Note: the PDK is modified. The flow below ran on ASAP7 with modified .lib files, in which the cells' delays, pin capacitances and power were randomly rescaled. The results are therefore not those of the original ASAP7. The other PDK files (.lef, .gds, wire RC) are unchanged.

**src/rtl/my_gpio_pkg.sv**
```systemverilog
// Shared types and defaults for the debounced GPIO input block.
// Counter width and FSM state encoding live here.
package my_gpio_pkg;

  localparam int GPIO_DATA_WIDTH      = 8;
  localparam int GPIO_DEBOUNCE_CYCLES = 4;
  localparam int CNT_W                = 8;

  typedef enum logic {
    IDLE,
    COUNT
  } dbnc_state_e;

endpackage

```
**src/rtl/my_gpio_input_if.sv**
```systemverilog
// Pin/CPU-facing bundle of the GPIO input block.
// master = CPU/pad side, slave = the GPIO block.
interface my_gpio_input_if #(
  parameter int DATA_WIDTH = 8
);

  logic [DATA_WIDTH-1:0] pins_in;
  logic                  ctrl_ack;
  logic [DATA_WIDTH-1:0] data_out;
  logic [DATA_WIDTH-1:0] change_mask;
  logic                  irq_out;

  modport master (
    output pins_in,
    output ctrl_ack,
    input  data_out,
    input  change_mask,
    input  irq_out
  );

  modport slave (
    input  pins_in,
    input  ctrl_ack,
    output data_out,
    output change_mask,
    output irq_out
  );

endinterface

```
**src/rtl/my_synchronizer.sv**
```systemverilog
// Two-flop synchronizer for the raw switch inputs.
// Only the second stage is used downstream.
module my_synchronizer #(
  parameter int DATA_WIDTH = 8
) (
  input  logic                  clk,
  input  logic                  rst,
  input  logic [DATA_WIDTH-1:0] d_i,
  output logic [DATA_WIDTH-1:0] q_o
);

  logic [DATA_WIDTH-1:0] meta_q;
  logic [DATA_WIDTH-1:0] sync_q;

  always_ff @(posedge clk or negedge rst) begin
    if (!rst) begin
      meta_q <= '0;
      sync_q <= '0;
    end else begin
      meta_q <= d_i;
      sync_q <= meta_q;
    end
  end

  assign q_o = sync_q;

endmodule

```
**src/rtl/my_gpio_input.sv**
```systemverilog
// Debounced GPIO input with sticky change mask and level irq.
// Define MY_GPIO_INPUT_IRQ_EN to build change_mask/irq_out.
module my_gpio_input
  import my_gpio_pkg::*;
#(
  parameter int DATA_WIDTH      = GPIO_DATA_WIDTH,
  parameter int DEBOUNCE_CYCLES = GPIO_DEBOUNCE_CYCLES
) (
  input  logic             clk,
  input  logic             rst,
  my_gpio_input_if.slave   bus
);

  localparam logic [CNT_W-1:0] LAST_CNT =
    CNT_W'(DEBOUNCE_CYCLES - 1);

  logic [DATA_WIDTH-1:0] sync;
  logic [DATA_WIDTH-1:0] cand_q;
  logic [DATA_WIDTH-1:0] data_q;
  logic [CNT_W-1:0]      cnt_q;
  dbnc_state_e           state_q;
  logic                  upd_d;
  logic [DATA_WIDTH-1:0] new_d;

  my_synchronizer #(
    .DATA_WIDTH(DATA_WIDTH)
  ) u_sync (
    .clk (clk),
    .rst (rst),
    .d_i (bus.pins_in),
    .q_o (sync)
  );

  // The COUNT entry edge is the first stable sample, so the
  // commit fires on the edge that would bring cnt to DEBOUNCE.
  always_comb begin
    upd_d = 1'b0;
    new_d = data_q;
    unique case (state_q)
      IDLE: begin
        if (sync != data_q && LAST_CNT == '0) begin
          upd_d = 1'b1;
          new_d = sync;
        end
      end
      COUNT: begin
        if (sync == cand_q && cnt_q >= LAST_CNT) begin
          upd_d = 1'b1;
          new_d = cand_q;
        end
      end
    endcase
  end

  always_ff @(posedge clk or negedge rst) begin
    if (!rst) begin
      state_q <= IDLE;
      cnt_q   <= '0;
      cand_q  <= '0;
      data_q  <= '0;
    end else begin
      if (upd_d) data_q <= new_d;
      unique case (state_q)
        IDLE: begin
          if (!upd_d && sync != data_q) begin
            state_q <= COUNT;
            cand_q  <= sync;
            cnt_q   <= CNT_W'(1);
          end else begin
            cnt_q <= '0;
          end
        end
        COUNT: begin
          if (upd_d) begin
            state_q <= IDLE;
            cnt_q   <= '0;
          end else if (sync != cand_q) begin
            if (sync == data_q) begin
              state_q <= IDLE;
              cnt_q   <= '0;
            end else begin
              cand_q <= sync;
              cnt_q  <= CNT_W'(1);
            end
          end else begin
            cnt_q <= cnt_q + CNT_W'(1);
          end
        end
      endcase
    end
  end

  assign bus.data_out = data_q;

`ifdef MY_GPIO_INPUT_IRQ_EN
  logic [DATA_WIDTH-1:0] mask_q;
  logic [DATA_WIDTH-1:0] mask_d;
  logic                  irq_q;

  // An ack on an update edge keeps only the freshly changed bits.
  always_comb begin
    mask_d = bus.ctrl_ack ? '0 : mask_q;
    if (upd_d) mask_d = mask_d | (new_d ^ data_q);
  end

  always_ff @(posedge clk or negedge rst) begin
    if (!rst) begin
      mask_q <= '0;
      irq_q  <= 1'b0;
    end else begin
      mask_q <= mask_d;
      irq_q  <= |mask_d;
    end
  end

  assign bus.change_mask = mask_q;
  assign bus.irq_out     = irq_q;
`else
  logic unused_ack;
  assign unused_ack      = bus.ctrl_ack;
  assign bus.change_mask = '0;
  assign bus.irq_out     = 1'b0;
`endif

endmodule
```
**src/flat_wrapper.sv**
```systemverilog
// flat-port wrapper written by rule: the top's interface ports become plain ports
module my_gpio_input_flat import my_gpio_pkg::*;
#(
  parameter int DATA_WIDTH      = GPIO_DATA_WIDTH,
  parameter int DEBOUNCE_CYCLES = GPIO_DEBOUNCE_CYCLES
)
  (clk, rst, bus_pins_in, bus_ctrl_ack, bus_data_out, bus_change_mask, bus_irq_out);
  my_gpio_input_if #(.DATA_WIDTH(DATA_WIDTH)) bus_i ();
  input  logic clk;
  input  logic rst;
  input wire logic [$bits(bus_i.pins_in)-1:0] bus_pins_in;
  input wire logic [$bits(bus_i.ctrl_ack)-1:0] bus_ctrl_ack;
  output wire logic [$bits(bus_i.data_out)-1:0] bus_data_out;
  output wire logic [$bits(bus_i.change_mask)-1:0] bus_change_mask;
  output wire logic [$bits(bus_i.irq_out)-1:0] bus_irq_out;
  assign bus_i.pins_in = bus_pins_in;
  assign bus_i.ctrl_ack = bus_ctrl_ack;
  assign bus_data_out = bus_i.data_out;
  assign bus_change_mask = bus_i.change_mask;
  assign bus_irq_out = bus_i.irq_out;
  my_gpio_input #(.DATA_WIDTH(DATA_WIDTH), .DEBOUNCE_CYCLES(DEBOUNCE_CYCLES)) u_core (.clk(clk), .rst(rst), .bus(bus_i));
endmodule
```
**config.mk**
```make
export PLATFORM = asap7
export DESIGN_NAME = my_gpio_input_flat
export DESIGN_NICKNAME = d
export VERILOG_FILES = /design/src/rtl/my_gpio_pkg.sv /design/src/rtl/my_gpio_input_if.sv /design/src/rtl/my_synchronizer.sv /design/src/rtl/my_gpio_input.sv /design/src/flat_wrapper.sv
export SDC_FILE = /design/constraint.sdc
export NUM_CORES = 1
export LEC_CHECK = 0
export BC_NLDM_LIB_FILES = /design/modified/asap7sc7p5t_AO_RVT_FF_nldm_211120.lib /design/modified/asap7sc7p5t_INVBUF_RVT_FF_nldm_220122.lib /design/modified/asap7sc7p5t_OA_RVT_FF_nldm_211120.lib /design/modified/asap7sc7p5t_SIMPLE_RVT_FF_nldm_211120.lib /design/modified/asap7sc7p5t_SEQ_RVT_FF_nldm_220123.lib
export BUFFER_PORTS_ARGS = -buffer_cell BUFx2_ASAP7_75t_R
export CAP_MARGIN = 20
export CORE_MARGIN = 1.5
export CORE_UTILIZATION = 58
export CORNER = BC
export CTS_BUF_LIST = BUFx8_ASAP7_75t_R
export CTS_CLUSTER_DIAMETER = 5
export DETAILED_ROUTE_END_ITERATION = 10
export HOLD_SLACK_MARGIN = 6.0
export PLACE_DENSITY = 0.83
export SLEW_MARGIN = 10
export SYNTH_ARGS = -nofsm -noshare
export SYNTH_HDL_FRONTEND = slang
export SYNTH_SLANG_ARGS = --single-unit
```
**constraint.sdc**
```tcl
# times in ps, capacitances in fF
create_clock -name clk -period 200 [get_ports clk]
set_input_delay 0 -clock clk [delete_from_list [all_inputs] [get_ports clk]]
set_output_delay 0 -clock clk [all_outputs]
set_load 10 [all_outputs]
```
**asap7_excerpts/config.mk**
```make
# Excerpt of asap7/config.mk
# A value set with ?= is a default, which the design's own settings replace.
export DONT_USE_CELLS          = *x1p*_ASAP7* *xp*_ASAP7*
export DONT_USE_CELLS          += SDF* ICG*
export PLACE_DENSITY ?= 0.60
export MIN_ROUTING_LAYER       ?= M2
export MIN_CLK_ROUTING_LAYER   ?= M4
export MAX_ROUTING_LAYER       ?= M7
```
**asap7_excerpts/tech.lef**
```lef
# Excerpt of asap7/lef/asap7_tech_1x_201209.lef
LAYER M2
  TYPE ROUTING ;
  DIRECTION HORIZONTAL ;
  WIDTH 0.018 ;
  PITCH 0.045 0.036 ;
END M2
LAYER M3
  TYPE ROUTING ;
  DIRECTION VERTICAL ;
  PITCH 0.036 ;
  WIDTH 0.018 ;
END M3
LAYER M4
  TYPE ROUTING ;
  DIRECTION HORIZONTAL ;
  PITCH 0.048 ;
  WIDTH 0.024 ;
END M4
LAYER M5
  TYPE ROUTING ;
  DIRECTION VERTICAL ;
  PITCH 0.048 ;
  WIDTH 0.024 ;
END M5
LAYER M6
  TYPE ROUTING ;
  DIRECTION HORIZONTAL ;
  PITCH 0.064 ;
  WIDTH 0.032 ;
END M6
LAYER M7
  TYPE ROUTING ;
  DIRECTION VERTICAL ;
  PITCH 0.064 ;
  WIDTH 0.032 ;
  TYPE ROUTING ;
  DIRECTION VERTICAL ;
END M7
# Excerpt of asap7/lef/asap7sc7p5t_28_R_1x_220121a.lef
SITE asap7sc7p5t
  CLASS CORE ;
  SIZE 0.054 BY 0.270 ;
END asap7sc7p5t
```
**asap7_excerpts/setRC.tcl**
```tcl
# Excerpt of asap7/setRC.tcl
# Resistance in kohm and capacitance in fF, per um of wire. Final timing uses extracted values instead.
set_layer_rc -layer M2 -resistance 4.62311E-02 -capacitance 1.84542E-01
set_layer_rc -layer M3 -resistance 3.63251E-02 -capacitance 1.53955E-01
set_layer_rc -layer M4 -resistance 2.03083E-02 -capacitance 1.89434E-01
set_layer_rc -layer M5 -resistance 1.93005E-02 -capacitance 1.71593E-01
set_layer_rc -layer M6 -resistance 1.18619E-02 -capacitance 1.76146E-01
set_layer_rc -layer M7 -resistance 1.25311E-02 -capacitance 1.47030E-01
set_wire_rc -signal -resistance 3.23151E-02 -capacitance 1.73323E-01
set_wire_rc -clock -resistance 5.13971E-02 -capacitance 1.44549E-01
```
**asap7_excerpts/modified/cells.lib**
```liberty
/* Modified .lib (not the original ASAP7 values) */
/* Excerpt of the modified library that the flow read. Cells: for some kinds of gate, the type with
   the most instances after synthesis (run 1). Some cells of the worst setup path after synthesis
   (run 1) are included. Some of that path's arcs have their delay table, with only the index points
   near the path's slews and loads. Of an arc's conditions, only those that set its delay on the
   path are kept. The other tables are samples, cut to their first index points. Units and nominal
   conditions, the same in each file, are given once. Other cells, attributes and tables are
   omitted. */
/* /design/modified/asap7sc7p5t_AO_RVT_FF_nldm_211120.lib (modified) */
library (asap7sc7p5t_AO_RVT_FF_nldm_211120) {
  delay_model : table_lookup;
  capacitive_load_unit (1,ff);
  leakage_power_unit : "1pW";
  time_unit : "1ps";
  voltage_unit : "1V";
  nom_voltage : 0.77;
  lu_table_template (delay_template_7x7_x1) {
    variable_1 : input_net_transition;
    variable_2 : total_output_net_capacitance;
  }
  power_lut_template (power_template_7x7_x1) {
    variable_1 : input_transition_time;
    variable_2 : total_output_net_capacitance;
  }
  cell (AOI21x1_ASAP7_75t_R) {
    area : 0.11664;
    leakage_power () {
      value : 63.0182;
    }
    pin (Y) {
      direction : output;
      function : "(!A1 * !B) + (!A2 * !B)";
      timing () {
        related_pin : "B";
        timing_sense : negative_unate;
        timing_type : combinational;
        when : "(A1 * !A2)";
        cell_rise (delay_template_7x7_x1) {
          index_1 ("5, 10");
          index_2 ("0.36, 0.72");
          values ( \
            "4.08099, 4.69604", \
            "4.99102, 5.60765" \
          );
        }
      }
      internal_power () {
        related_pin : "B";
        when : "(!A1 * !A2)";
        rise_power (power_template_7x7_x1) {
          index_1 ("5, 10, 20");
          index_2 ("0.36, 0.72");
          values ( \
            "0.415744, 0.421865", \
            "0.408748, 0.412143", \
            "0.414181, 0.415396" \
          );
        }
      }
    }
    pin (A1) {
      direction : input;
      capacitance : 1.33897;
    }
    pin (A2) {
      direction : input;
      capacitance : 1.17695;
    }
    pin (B) {
      direction : input;
      capacitance : 1.34095;
    }
  }
}
/* /design/modified/asap7sc7p5t_INVBUF_RVT_FF_nldm_220122.lib (modified) */
library (asap7sc7p5t_INVBUF_RVT_FF_nldm_211120) {
  lu_table_template (delay_template_7x7_x1) {
    variable_1 : input_net_transition;
    variable_2 : total_output_net_capacitance;
  }
  cell (BUFx2_ASAP7_75t_R) {
    area : 0.0729;
    leakage_power () {
      value : 55.6663;
    }
    pin (Y) {
      direction : output;
      function : "A";
    }
    pin (A) {
      direction : input;
      capacitance : 0.628976;
    }
  }
  cell (BUFx6f_ASAP7_75t_R) {
    area : 0.1458;
    pin (Y) {
      direction : output;
      function : "A";
      timing () {
        related_pin : "A";
        timing_sense : positive_unate;
        timing_type : combinational;
        cell_fall (delay_template_7x7_x1) {
          index_1 ("10, 20");
          index_2 ("5.76, 11.52");
          values ( \
            "15.7333, 18.6323", \
            "18.9889, 21.8348" \
          );
        }
      }
    }
    pin (A) {
      direction : input;
      capacitance : 1.45314;
    }
  }
  cell (INVx1_ASAP7_75t_R) {
    area : 0.04374;
    leakage_power () {
      value : 20.8744;
    }
    pin (Y) {
      direction : output;
      function : "!A";
      timing () {
        related_pin : "A";
        timing_sense : negative_unate;
        timing_type : combinational;
        cell_rise (delay_template_7x7_x1) {
          index_1 ("5, 10");
          index_2 ("0.72, 1.44");
          values ( \
            "3.50068, 4.83177", \
            "4.49689, 5.96524" \
          );
        }
      }
    }
    pin (A) {
      direction : input;
      capacitance : 0.799948;
    }
  }
}
/* /design/modified/asap7sc7p5t_OA_RVT_FF_nldm_211120.lib (modified) */
library (asap7sc7p5t_OA_RVT_FF_nldm_211120) {
  lu_table_template (delay_template_7x7_x1) {
    variable_1 : input_net_transition;
    variable_2 : total_output_net_capacitance;
  }
  cell (OA211x2_ASAP7_75t_R) {
    area : 0.11664;
    pin (Y) {
      direction : output;
      function : "(A1 * B * C) + (A2 * B * C)";
      timing () {
        related_pin : "B";
        timing_sense : positive_unate;
        timing_type : combinational;
        when : "(A1 * A2 * C)";
        cell_fall (delay_template_7x7_x1) {
          index_1 ("10, 20");
          index_2 ("1.44, 2.88, 5.76");
          values ( \
            "22.5382, 24.925, 28.7294", \
            "25.1342, 27.5244, 31.3303" \
          );
        }
      }
    }
    pin (A1) {
      direction : input;
      capacitance : 0.714339;
    }
    pin (A2) {
      direction : input;
      capacitance : 0.752953;
    }
    pin (B) {
      direction : input;
      capacitance : 0.576862;
    }
    pin (C) {
      direction : input;
      capacitance : 0.590385;
    }
  }
  cell (OA21x2_ASAP7_75t_R) {
    area : 0.10206;
    leakage_power () {
      value : 99.4501;
    }
    pin (Y) {
      direction : output;
      function : "(A1 * B) + (A2 * B)";
    }
    pin (A1) {
      direction : input;
      capacitance : 0.816231;
    }
    pin (A2) {
      direction : input;
      capacitance : 0.856007;
    }
    pin (B) {
      direction : input;
      capacitance : 0.839944;
    }
  }
}
/* /design/modified/asap7sc7p5t_SIMPLE_RVT_FF_nldm_211120.lib (modified) */
library (asap7sc7p5t_SIMPLE_RVT_FF_nldm_250407) {
  lu_table_template (delay_template_7x7) {
    variable_1 : input_net_transition;
    variable_2 : total_output_net_capacitance;
  }
  power_lut_template (power_template_7x7) {
    variable_1 : input_transition_time;
    variable_2 : total_output_net_capacitance;
  }
  cell (AND2x2_ASAP7_75t_R) {
    area : 0.08748;
    cell_leakage_power : 64.8865;
    leakage_power () {
      value : 64.8865;
    }
    pin (Y) {
      direction : output;
      function : "(A * B)";
      timing () {
        related_pin : "A";
        timing_sense : positive_unate;
        timing_type : combinational;
        cell_rise (delay_template_7x7) {
          index_1 ("5, 10");
          index_2 ("1.44, 2.88");
          values ( \
            "14.3666, 16.8266", \
            "15.3255, 17.7832" \
          );
        }
      }
    }
    pin (A) {
      direction : input;
      capacitance : 0.582493;
    }
    pin (B) {
      direction : input;
      capacitance : 0.594321;
    }
  }
  cell (NOR2x2_ASAP7_75t_R) {
    area : 0.1458;
    cell_leakage_power : 65.1413;
    leakage_power () {
      value : 65.1413;
    }
    pin (Y) {
      direction : output;
      function : "(!A * !B)";
      timing () {
        related_pin : "A";
        timing_sense : negative_unate;
        timing_type : combinational;
        cell_rise (delay_template_7x7) {
          index_1 ("5, 10, 20");
          index_2 ("1.44, 2.88, 5.76");
          values ( \
            "4.91738, 6.30569, 9.01649", \
            "5.78268, 7.2193, 9.94658", \
            "6.90003, 8.61847, 11.6452" \
          );
        }
      }
    }
    pin (A) {
      direction : input;
      capacitance : 3.22571;
    }
    pin (B) {
      direction : input;
      capacitance : 3.40667;
    }
  }
  cell (OR3x1_ASAP7_75t_R) {
    area : 0.08748;
    cell_leakage_power : 80.8154;
    leakage_power () {
      value : 80.8154;
    }
    pin (Y) {
      direction : output;
      function : "(A) + (B) + (C)";
    }
    pin (A) {
      direction : input;
      capacitance : 0.68638;
    }
    pin (B) {
      direction : input;
      capacitance : 0.643846;
    }
    pin (C) {
      direction : input;
      capacitance : 0.678581;
    }
  }
  cell (OR4x1_ASAP7_75t_R) {
    area : 0.10206;
    pin (Y) {
      direction : output;
      function : "(A) + (B) + (C) + (D)";
      timing () {
        related_pin : "C";
        timing_sense : positive_unate;
        timing_type : combinational;
        cell_fall (delay_template_7x7) {
          index_1 ("5, 10");
          index_2 ("0.72, 1.44, 2.88");
          values ( \
            "17.0075, 18.9675, 22.1665", \
            "17.615, 19.566, 22.7686" \
          );
        }
      }
    }
    pin (A) {
      direction : input;
      capacitance : 0.689777;
    }
    pin (B) {
      direction : input;
      capacitance : 0.644327;
    }
    pin (C) {
      direction : input;
      capacitance : 0.642951;
    }
    pin (D) {
      direction : input;
      capacitance : 0.661965;
    }
  }
  cell (TIEHIx1_ASAP7_75t_R) {
    area : 0.04374;
    cell_leakage_power : 0.761064;
    leakage_power () {
      value : 0.761064;
    }
    pin (H) {
      direction : output;
      function : "1";
    }
  }
  cell (XOR2x2_ASAP7_75t_R) {
    area : 0.16038;
    cell_leakage_power : 127.753;
    leakage_power () {
      value : 127.753;
    }
    pin (Y) {
      direction : output;
      function : "(A * !B) + (!A * B)";
      timing () {
        related_pin : "A";
        timing_sense : positive_unate;
        timing_type : combinational;
        when : "!B";
        cell_fall (delay_template_7x7) {
          index_1 ("20, 40");
          index_2 ("1.44, 2.88");
          values ( \
            "23.0013, 25.5118", \
            "28.2837, 30.8717" \
          );
        }
      }
      internal_power () {
        related_pin : "B";
        rise_power (power_template_7x7) {
          index_1 ("5, 10");
          index_2 ("1.44, 2.88");
          values ( \
            "1.66713, 1.68454", \
            "1.65134, 1.67227" \
          );
        }
      }
    }
    pin (A) {
      direction : input;
      capacitance : 1.12528;
    }
    pin (B) {
      direction : input;
      capacitance : 1.22237;
    }
  }
}
/* /design/modified/asap7sc7p5t_SEQ_RVT_FF_nldm_220123.lib (modified) */
library (asap7sc7p5t_SEQ_RVT_FF_nldm_220123) {
  lu_table_template (delay_template_7x7) {
    variable_1 : input_net_transition;
    variable_2 : total_output_net_capacitance;
  }
  power_lut_template (passive_power_template_7x1) {
    variable_1 : input_transition_time;
  }
  cell (DFFASRHQNx1_ASAP7_75t_R) {
    area : 0.37908;
    leakage_power () {
      value : 232.619;
    }
    pin (QN) {
      direction : output;
      function : "IQN";
      timing () {
        related_pin : "CLK";
        timing_sense : non_unate;
        timing_type : rising_edge;
        cell_fall (delay_template_7x7) {
          index_1 ("5, 10, 20");
          index_2 ("2.88, 5.76");
          values ( \
            "38.3404, 46.2397", \
            "39.6015, 47.4984", \
            "41.9013, 49.7986" \
          );
        }
      }
    }
    pin (CLK) {
      direction : input;
      capacitance : 0.548436;
      internal_power () {
        when : "(!D * !RESETN * !SETN * !QN)";
        rise_power (passive_power_template_7x1) {
          index_1 ("5, 10");
          values ( \
            "0.38802, 0.382406" \
          );
        }
      }
    }
    pin (D) {
      direction : input;
      capacitance : 0.679538;
    }
    pin (RESETN) {
      direction : input;
      capacitance : 0.875171;
    }
    pin (SETN) {
      direction : input;
      capacitance : 1.26926;
    }
    ff (IQN,IQNN) {
      clear : "!SETN";
      clocked_on : "CLK";
      next_state : "!D";
      preset : "!RESETN";
    }
  }
}
```
# results with the modified .lib
; The excerpt's cells in the synthesized netlist (run 1)
[synth_cells_by_type]
columns = cell_type, n, total_area_um2
row1 = DFFASRHQNx1, 35, 13.268
row2 = INVx1, 22, 0.962
row3 = AOI21x1, 13, 1.516
row4 = XOR2x2, 12, 1.925
row5 = BUFx2, 10, 0.729
row6 = OA21x2, 9, 0.919
row7 = OA211x2, 8, 0.933
row8 = OR3x1, 5, 0.437
row9 = BUFx6f, 1, 0.146
row10 = NOR2x2, 1, 0.146
row11 = OR4x1, 1, 0.102
row12 = AND2x2, 1, 0.087
row13 = TIEHIx1, 1, 0.044
row14 = types not in the excerpt (11), 15, 1.720
row15 = total, 134, 22.934

; Worst setup path after synthesis (run 1), arc by arc
; Ideal clock, no wire load.
[synth_launch]
path_kind = register -> register
launch_clock_arrival_ps = 0.0
[synth_arcs]
columns = cell_type, arc, edge_in_out, in_slew_ps, fanout, load_fF, arc_delay_ps
row1 = DFFASRHQNx1, CLK->QN, rise->fall, 0.0, 4, 3.87, 39.8
row2 = XOR2x2, A->Y, fall->fall, 25.8, 1, 0.64, 23.1
row3 = OR4x1, C->Y, fall->fall, 6.7, 1, 0.59, 16.9
row4 = OR5x1, A->Y, fall->fall, 6.3, 2, 2.02, 20.6
row5 = BUFx6f, A->Y, fall->fall, 12.4, 10, 7.51, 17.4
row6 = OA211x2, B->Y, fall->fall, 10.4, 1, 1.34, 22.5
row7 = AOI21x1, B->Y, fall->rise, 9.2, 1, 0.68, 5.4
[synth_path_end]
t_arrival_ps = 145.7
required_ps = 187.8
setup_slack_ps = 42.1

# results with the modified .lib
==> results of run 1 <==
## state kept, by name, summed over array words and instances (netlist names)
| register | cells |
|---|---|
| u_core.cnt_q | 2 |
| u_core.state_q | 1 |
| u_core.u_sync.q_o | 8 |
| u_core.cand_q | 8 |
| u_core.bus.data_out | 8 |
| u_core.u_sync.meta_q | 8 |
## stage by stage
stage	std cells	util [%]	power (uW)	area, um^2	worst slack [ps]
floorplan	176	-	318	24.8	42.1
global placement	225	70.7	324	26.3	32.5
detailed placement	225	70.7	325	26.3	32.0
CTS	268	80.7	674	30.0	29.8
global route	268	80.7	690	30.0	25.0
finish	268	80.7	674	30.0	27.9
## power groups by stage
stage          Sequential, uW  Clock (uW)  Combinational (uW)
2_1_floorplan             251           0                66.7
6_report                  248         329                98.1
3_5_place_dp              253           0                72.6
3_3_place_gp              252           0                72.0
5_1_grt                   248         340                 101
4_1_cts                   248         330                96.6
## how the worst min path moves through the flow
stage,start,to,slack (ps)
floorplan,rst,u_core.bus.data_out[0],-14
global placement,bus_pins_in[0],u_core.u_sync.meta_q[0],3
detailed placement,bus_pins_in[5],u_core.u_sync.meta_q[5],3
CTS,rst,u_core.u_sync.q_o[7],9
global route,rst,u_core.u_sync.q_o[5],10
finish,rst,u_core.u_sync.q_o[7],8
## logic make-up (layout without fill, tap and decap cells)
kind of cell,Yosys count,after routing,share of synthesized area (%)
AND/OR/NAND/NOR,12,12,5.28
other,2,44,0.381
flip-flops,35,35,57.9
buffers and inverters,36,84,9.28
XOR/XNOR,12,12,8.39
AO/OA/AOI/OAI,37,37,18.8
## Yosys cell counts (all sizes together)
master | number | area share [%]
AND2 | 1 | 0.38
AO21 | 1 | 0.38
AO22 | 1 | 0.57
AO222 | 1 | 0.76
AOI21 | 13 | 6.6
BUF | 14 | 5.1
DFFASRHQN | 35 | 58
INV | 22 | 4.2
NOR2 | 2 | 1.0
OA21 | 9 | 4.0
OA211 | 8 | 4.1
OA22 | 1 | 0.64
OAI21 | 1 | 0.51
OAI22 | 2 | 1.3
OR3 | 5 | 1.9
OR4 | 1 | 0.45
OR5 | 3 | 1.5
TIEHI | 1 | 0.19
TIELO | 1 | 0.19
XOR2 | 12 | 8.4
## worst register-to-register path: stages (launching register included)
cell         delay, ps
DFFASRHQNx1         44
XOR2x2              25
OR4x1               18
OR5x1               35
OA211x2             33
AOI21x1              6
## layout make-up
class	count	area share (%)
tie cells	44	6.41
inverters	22	3.20
well taps	44	4.27
clock inverters	1	0.194
repair buffers	55	13.4
multi-input cells	61	24.8
clock buffers	6	3.50
flip-flops and latches	35	44.2
## metal layers
layer	global-route usage [%]	routed length, um
M2	11.2	129
M7	0	0
M5	2.12	13
M4	3.07	41
M6	0	0
M3	13.0	211
## repair_timing
item | in CTS | in global routing
endpoints found under the hold margin | 43 | 0
hold buffers | 36 | 0
resized for setup | 0 | 0
==> impl_metrics.json, run 1 <==
{
  "rr_endpoint": "u_core.cand_q[0]",
  "root_buffer": "BUFx8",
  "critical_path.max_stage_delay_ps": 44,
  "worst_pin_slew_ps": 79.7,
  "worst_clock_skew_ps": 2.02,
  "synth_warnings": 1,
  "holdWs_ps": 8.37,
  "cts_max_path_buffers": 2,
  "cp.buffers_inverters": 0,
  "final_common_cell": "BUFx2",
  "cts_made_buffers": 5,
  "setup_viol": 0,
  "drc": 0,
  "syn_area_um2": 22.9,
  "synth.distinct_cells": 24,
  "p_sw_uw": 155,
  "vias": 1484,
  "gr-usage-all-layers_pct": 6.03,
  "pwr-share-comb_pct": 14.5,
  "worst_ep_arrival_time_ps": 198,
  "start_util_pct": 61.6,
  "timing.setup.tns_ps": 0,
  "dieArea_um2": 86.3,
  "grt_pass1_vias": 1474,
  "cts_tree": "built",
  "drive_gt1_share_pct": 42.4,
  "p_sw_share_pct": 22.9,
  "rsz0062_at_grt": "no",
  "clkLatencyLatePin_ps": 38,
  "path_depth": 5,
  "cts_setup_buffers": 0,
  "crit_required_ps": 226,
  "fillerInstances": 162,
  "grt_pass1_wl_um": 664,
  "syn_inst": 134,
  "io_pins": 28,
  "fmax_mhz": 5810,
  "path_clk_slew_ps": 12,
  "via_per_inst": 5.54,
  "core_um2": 37.2,
  "report.final.slew_viol_count": 0,
  "critPathLaunch": "u_core.u_sync.q_o[3]",
  "postRouteAntennaNets": 0,
  "rr_worst_depth": 5,
  "fin_nets": 235,
  "routedWlPerCell_um": 1.48,
  "status": "complete, no violations",
  "wl_um": 396,
  "startpoint_type": "flop",
  "vdd_drop_max_v": 0.00814,
  "cap_violations": 0,
  "worstSetupEndpoint": "u_core.cand_q[0]",
  "die_h_um": 9.29,
  "internal_power_uw": 520,
  "rrSetupSlack_ps": 28,
  "end_kind": "flop",
  "relSlewSlack_pct": 75.1,
  "ys_seq_elements": 35,
  "drtIter0Drc": 40,
  "path_class": "reg -> reg",
  "clock_sinks": 35,
  "gr-total-overflow": 0,
  "holdCritPathClass": "in -> async",
  "finalCritPeriodShare_pct": 86.1,
  "drt_pass1_iterations": 2,
  "cpMaxStageDelayCell": "DFFASRHQNx1",
  "syn_to_final_growth_pct": 31.0,
  "p_leak_uw": 0.0119,
  "cp_max_fo": 11,
  "avgSynthCellArea_um2": 0.171,
  "power_per_cell_area_nw_per_um2": 22500,
  "regArea_um2": 13.3,
  "portBuffers": 17,
  "layout_common_cells": "BUFx2 (53), DFFASRHQNx1 (35), TIEHIx1 (35)",
  "r2r_start": "u_core.u_sync.q_o[3]",
  "h-tree-depth": 2,
  "antenna_cells": 0,
  "multiInputGateArea_um2": 7.45,
  "finalHoldViolations": 0,
  "min_period_ps": 172,
  "fp-row-count": 22,
  "power_frac_clock_pct": 48.7,
  "ys_seq_area_share_pct": 57.9,
  "path_cells": "XOR2x2 > OR4x1 > OR5x1 > OA211x2 > AOI21x1",
  "die_width_um": 9.29,
  "dp.final_hpwl_um": 256,
  "path_delay_family": "simple AND/OR/NAND/NOR gates",
  "place_congestion": 0.479,
  "grt_max_degree": 23,
  "seqPwrFrac_pct": 36.8
}
(Power assumes the default switching activity.)
==> inputs of run 2 (changes only) <==
- CORE_MARGIN: 1.5 -> 1
- MAX_ROUTING_LAYER: default -> M5
# results with the modified .lib
==> run 2 against run 1 <==
  * Sequential share of layout area is the same
  * Hold slack gained 3.8 ps
  * Design area did not move
  * Core utilization is 0.70 points higher
  * Sequential power about the same
  * Non-clock buffer count unchanged
  * Clock skew increased by 0.23 ps
  * Count of clock-buffer cells in the layout shrank 1
  * Highest routed layer unchanged
==> impl_metrics.json, run 2 (synthesis gave the netlist of run 1 again) <==
{
  "dp.final_hpwl_um": 263,
  "path_class": "reg -> reg",
  "io_pins": 28,
  "place_congestion": 0.530,
  "worst_clock_skew_ps": 2.25,
  "start_util_pct": 62.2,
  "cpMaxStageDelayCell": "DFFASRHQNx1",
  "path_clk_slew_ps": 13,
  "grt_max_degree": 20,
  "clkLatencyLatePin_ps": 39,
  "path_delay_family": "simple AND/OR/NAND/NOR gates",
  "vdd_drop_max_v": 0.00814,
  "grt_pass1_vias": 1479,
  "worst_pin_slew_ps": 69.0,
  "power_per_cell_area_nw_per_um2": 22000,
  "fin_nets": 235,
  "finalHoldViolations": 0,
  "finalCritPeriodShare_pct": 87.2,
  "cp.buffers_inverters": 0,
  "layout_common_cells": "BUFx2 (53), DFFASRHQNx1 (35), TIEHIx1 (35)",
  "portBuffers": 17,
  "syn_to_final_growth_pct": 31.0,
  "cts_max_path_buffers": 2,
  "routedWlPerCell_um": 1.42,
  "drtIter0Drc": 15,
  "final_common_cell": "BUFx2",
  "wl_um": 383,
  "timing.setup.tns_ps": 0,
  "fp-row-count": 22,
  "vias": 1465,
  "rrSetupSlack_ps": 26,
  "dieArea_um2": 68.7,
  "drt_pass1_iterations": 2,
  "drc": 0,
  "root_buffer": "BUFx8",
  "die_width_um": 8.29,
  "drive_gt1_share_pct": 42.7,
  "r2r_start": "u_core.u_sync.q_o[3]",
  "cts_resized": 0,
  "crit_required_ps": 227,
  "gr-usage-all-layers_pct": 9.96,
  "via_per_inst": 5.45,
  "status": "complete, no violations",
  "grt_pass1_wl_um": 649,
  "end_kind": "flop",
  "core_um2": 36.9,
  "report.final.slew_viol_count": 0,
  "fmax_mhz": 5740,
  "rr_worst_depth": 5,
  "postRouteAntennaNets": 0,
  "antenna_cells": 0,
  "gr-total-overflow": 0,
  "min_period_ps": 174,
  "h-tree-depth": 2,
  "pre_cts_ws_ps": 29.0,
  "setup_viol": 0,
  "fillerInstances": 152,
  "die_h_um": 8.29,
  "p_leak_uw": 0.0118,
  "startpoint_type": "flop",
  "cts_tree": "built",
  "path_cells": "XOR2x2 > OR4x1 > OR5x1 > OA211x2 > AOI21x1",
  "holdCritPathClass": "in -> async",
  "worst_ep_arrival_time_ps": 201,
  "clock_sinks": 35,
  "critical_path.max_stage_delay_ps": 45,
  "finalWorstSetupSlack_ps": 25.7,
  "rr_endpoint": "u_core.cand_q[6]",
  "relSlewSlack_pct": 78.4,
  "cp_max_fo": 11,
  "rsz0062_at_grt": "no",
  "cap_violations": 0,
  "cts_made_buffers": 5
}
## run 2: changes by cell type in the layout (fill, tap and decap cells not counted), sizes merged
cell	change
BUF	-1
INV	+2
## run 2: worst max path at each step
stage,slack (ps),startpoint,cells past startpoint,endpoint
3_3_place_gp,33,u_core.u_sync.q_o[3],5,u_core.cand_q[0]
3_5_place_dp,29,u_core.u_sync.q_o[3],5,u_core.cand_q[4]
4_1_cts,26,u_core.u_sync.q_o[3],5,u_core.cand_q[4]
2_1_floorplan,42,u_core.u_sync.q_o[3],6,u_core.cand_q[4]
6_report,26,u_core.u_sync.q_o[3],5,u_core.cand_q[6]
5_1_grt,23,u_core.u_sync.q_o[3],5,u_core.cand_q[6]
## run 2: worst reg2reg max path, stage delays in order, from the launching register on
cell	delay, ps
DFFASRHQNx1	45
XOR2x2	25
OR4x1	18
OR5x1	35
OA211x2	34
AOI21x1	6
## run 2: final cells by class
cell class	instances	area, um^2	share of cell area, %
Clock inverter	3	0.233	0.777
Tap cell	44	1.28	4.27
Tie cell	44	1.92	6.41
Inverter	22	0.962	3.20
Multi-Input combinational cell	61	7.45	24.8
Clock buffer	5	0.875	2.91
Timing Repair Buffer	55	4.04	13.4
Sequential cell	35	13.3	44.2
## run 2: per-layer routing
metal | wire (um) | track usage (%) | vias up
M5 | 9 | 2.36 | 0
M3 | 209 | 16.9 | 80
M4 | 36 | 3.72 | 17
M6 | 0 | - | 0
M7 | 0 | - | -
M1 | - | - | 567
M2 | 127 | 14.2 | 801
## run 2: metrics by stage
step | hold WS, ps | util, % | std cells | power, uW | instance area, um^2
4_1_cts | 12.1 | 81.4 | 269 | 662 | 30.0
5_1_grt | 13.2 | 81.4 | 269 | 676 | 30.0
3_5_place_dp | 3.45 | 71.3 | 225 | 326 | 26.3
2_1_floorplan | -13.9 | - | 176 | 318 | 24.8
6_report | 12.1 | 81.4 | 269 | 661 | 30.0
3_3_place_gp | 3.40 | 71.3 | 225 | 324 | 26.3
## run 2: power by group
part           switching (uW)  internal (uW)  total (uW)
Clock                     110            206         316
Sequential               11.6            236         248
Combinational            48.4           49.5        97.9
## run 2: timing repair
action / 4_1_cts / 5_1_grt
setup buffers: 0 / 0
hold buffers: 36 / 0
hold endpoints to repair: 43 / 0
==> inputs of run 3 (changes only) <==
- BUFFER_PORTS_ARGS: -buffer_cell BUFx2_ASAP7_75t_R -> -buffer_cell BUFx4_ASAP7_75t_R
- MAX_ROUTING_LAYER: M5 -> default
- PLACE_DENSITY: 0.83 -> 0.95
# results with the modified .lib
==> run 3 against run 2 <==
  * Non-clock buffer count down 9
  * Fmax is essentially flat
  * Routed wire length up 0.52%
  * Largest power group unchanged
  * Die area unchanged
  * Clock power about the same
  * Flip-flop and latch count did not move
==> impl_metrics.json, run 3 (synthesis gave the netlist of run 1 again) <==
{
  "status": "complete, no violations",
  "worst_ep_arrival_time_ps": 201,
  "h-tree-depth": 2,
  "p_leak_uw": 0.0120,
  "stdcell_count": 260,
  "relSlewSlack_pct": 61.3,
  "cts_resized": 0,
  "vias": 1458,
  "portBuffers": 17,
  "crit_required_ps": 226,
  "gr-total-overflow": 0,
  "cpMaxStageDelayCell": "DFFASRHQNx1",
  "wl_um": 385,
  "holdWs_ps": 6.53,
  "vdd_drop_max_v": 0.00838,
  "rsz0062_at_grt": "no",
  "path_depth": 5,
  "worst_clock_skew_ps": 2.27,
  "fp-row-count": 22,
  "path_delay_family": "simple AND/OR/NAND/NOR gates",
  "hold_buffers": 26,
  "cts_made_buffers": 5,
  "grt_pass1_wl_um": 638,
  "grt_pass1_vias": 1423,
  "gr-usage-all-layers_pct": 7.42,
  "via_per_inst": 5.61,
  "drtIter0Drc": 26,
  "path_clk_slew_ps": 13,
  "end_kind": "flop",
  "report.final.slew_viol_count": 0,
  "min_period_ps": 174,
  "dpl-instance-area_um2": 26.8,
  "power_per_cell_area_nw_per_um2": 22100,
  "final_area_um2": 29.9,
  "clkLatencyLatePin_ps": 39,
  "timing.setup.tns_ps": 0,
  "cp_max_fo": 11,
  "cap_violations": 0,
  "drc": 0,
  "holdCritPathClass": "in -> reg",
  "rr_worst_depth": 5,
  "postRouteAntennaNets": 0,
  "start_util_pct": 62.2,
  "dp.final_hpwl_um": 266,
  "layout_common_cells": "DFFASRHQNx1 (35), TIEHIx1 (35), BUFx2 (27)",
  "cts_setup_buffers": 0,
  "cp.buffers_inverters": 0,
  "pre_cts_ws_ps": 31.1,
  "finalWorstSetupSlack_ps": 25.8,
  "cts_tree": "built",
  "critical_path.max_stage_delay_ps": 45,
  "die_h_um": 8.29,
  "path_class": "reg -> reg",
  "root_buffer": "BUFx8",
  "clock_sinks": 35,
  "finalCritPeriodShare_pct": 87.1,
  "placed_cells": 225,
  "routedWlPerCell_um": 1.48,
  "grt_max_degree": 36,
  "finalHoldViolations": 0,
  "place_congestion": 0.480,
  "core_um2": 36.9,
  "cts_max_path_buffers": 2,
  "fmax_mhz": 5740,
  "die_width_um": 8.29,
  "fin_nets": 226,
  "drive_gt1_share_pct": 40.3,
  "io_pins": 28,
  "dieArea_um2": 68.7,
  "drt_pass1_iterations": 2,
  "worst_pin_slew_ps": 124,
  "startpoint_type": "flop",
  "holdPathStages": 4,
  "antenna_cells": 0,
  "path_cells": "XOR2x2 > OR4x1 > OR5x1 > OA211x2 > AOI21x1",
  "setup_viol": 0,
  "syn_to_final_growth_pct": 30.3
}
==> run 3: changes by cell type in the layout (fill, tap and decap cells not counted), sizes merged <==
cell  previous run  this run
BUF             60        51
==> run 3: per-layer routing <==
metal  vias to the layer above  wire length [um]  global-route usage [%]  share of wire (%)
M7                           -                 0                       0                  0
M6                           0                 0                       0                  0
M5                           0                12                    2.56                3.1
M4                          18                41                    3.47                 11
M3                         100               218                    16.7                 57
M2                         791               113                    13.5                 29
M1                         549                 -                       -                  -
==> run 3: where the power goes <==
group | internal [uW] | total, uW | leakage (uW) | switching [uW]
Clock | 207 | 314 | 0.000591 | 107
Sequential | 236 | 248 | 0.00490 | 11.8
Combinational | 49.0 | 96.5 | 0.00649 | 47.5
==> run 3: area by class of cell <==
cell class / count / area [um^2]
tie cells: 44 / 1.92
clock buffers: 5 / 0.875
well taps: 44 / 1.28
fillers: 155 / 7.01
flip-flops and latches: 35 / 13.3
inverters: 22 / 0.962
clock inverters: 3 / 0.233
multi-input cells: 61 / 7.45
repair buffers: 46 / 3.88
==> run 3: final timing paths <==
path | slack [ps] | endpoint | start
max | 26 | u_core.cand_q[7] | u_core.u_sync.q_o[3]
min in group asynchronous | 18 | u_core.u_sync.meta_q[6] | rst
max in group asynchronous | 159 | u_core.cand_q[5] | rst
max reg2reg | 26 | u_core.cand_q[7] | u_core.u_sync.q_o[3]
min | 7 | u_core.u_sync.meta_q[6] | bus_pins_in[6]
min reg2reg | 24 | u_core.u_sync.q_o[2] | u_core.u_sync.meta_q[2]
==> run 3: tightest hold or removal path: cells and delay by family <==
| kind | cells | cell delay, ps |
|---|---|---|
| buf+inv | 4 | 55 |
==> run 3: per-stage QoR <==
step	power, uW	utilization (%)
after floorplan	318	-
after global placement	328	72.6
after detailed placement	330	72.6
after CTS	659	80.8
after global routing	670	81.0
final	659	81.0
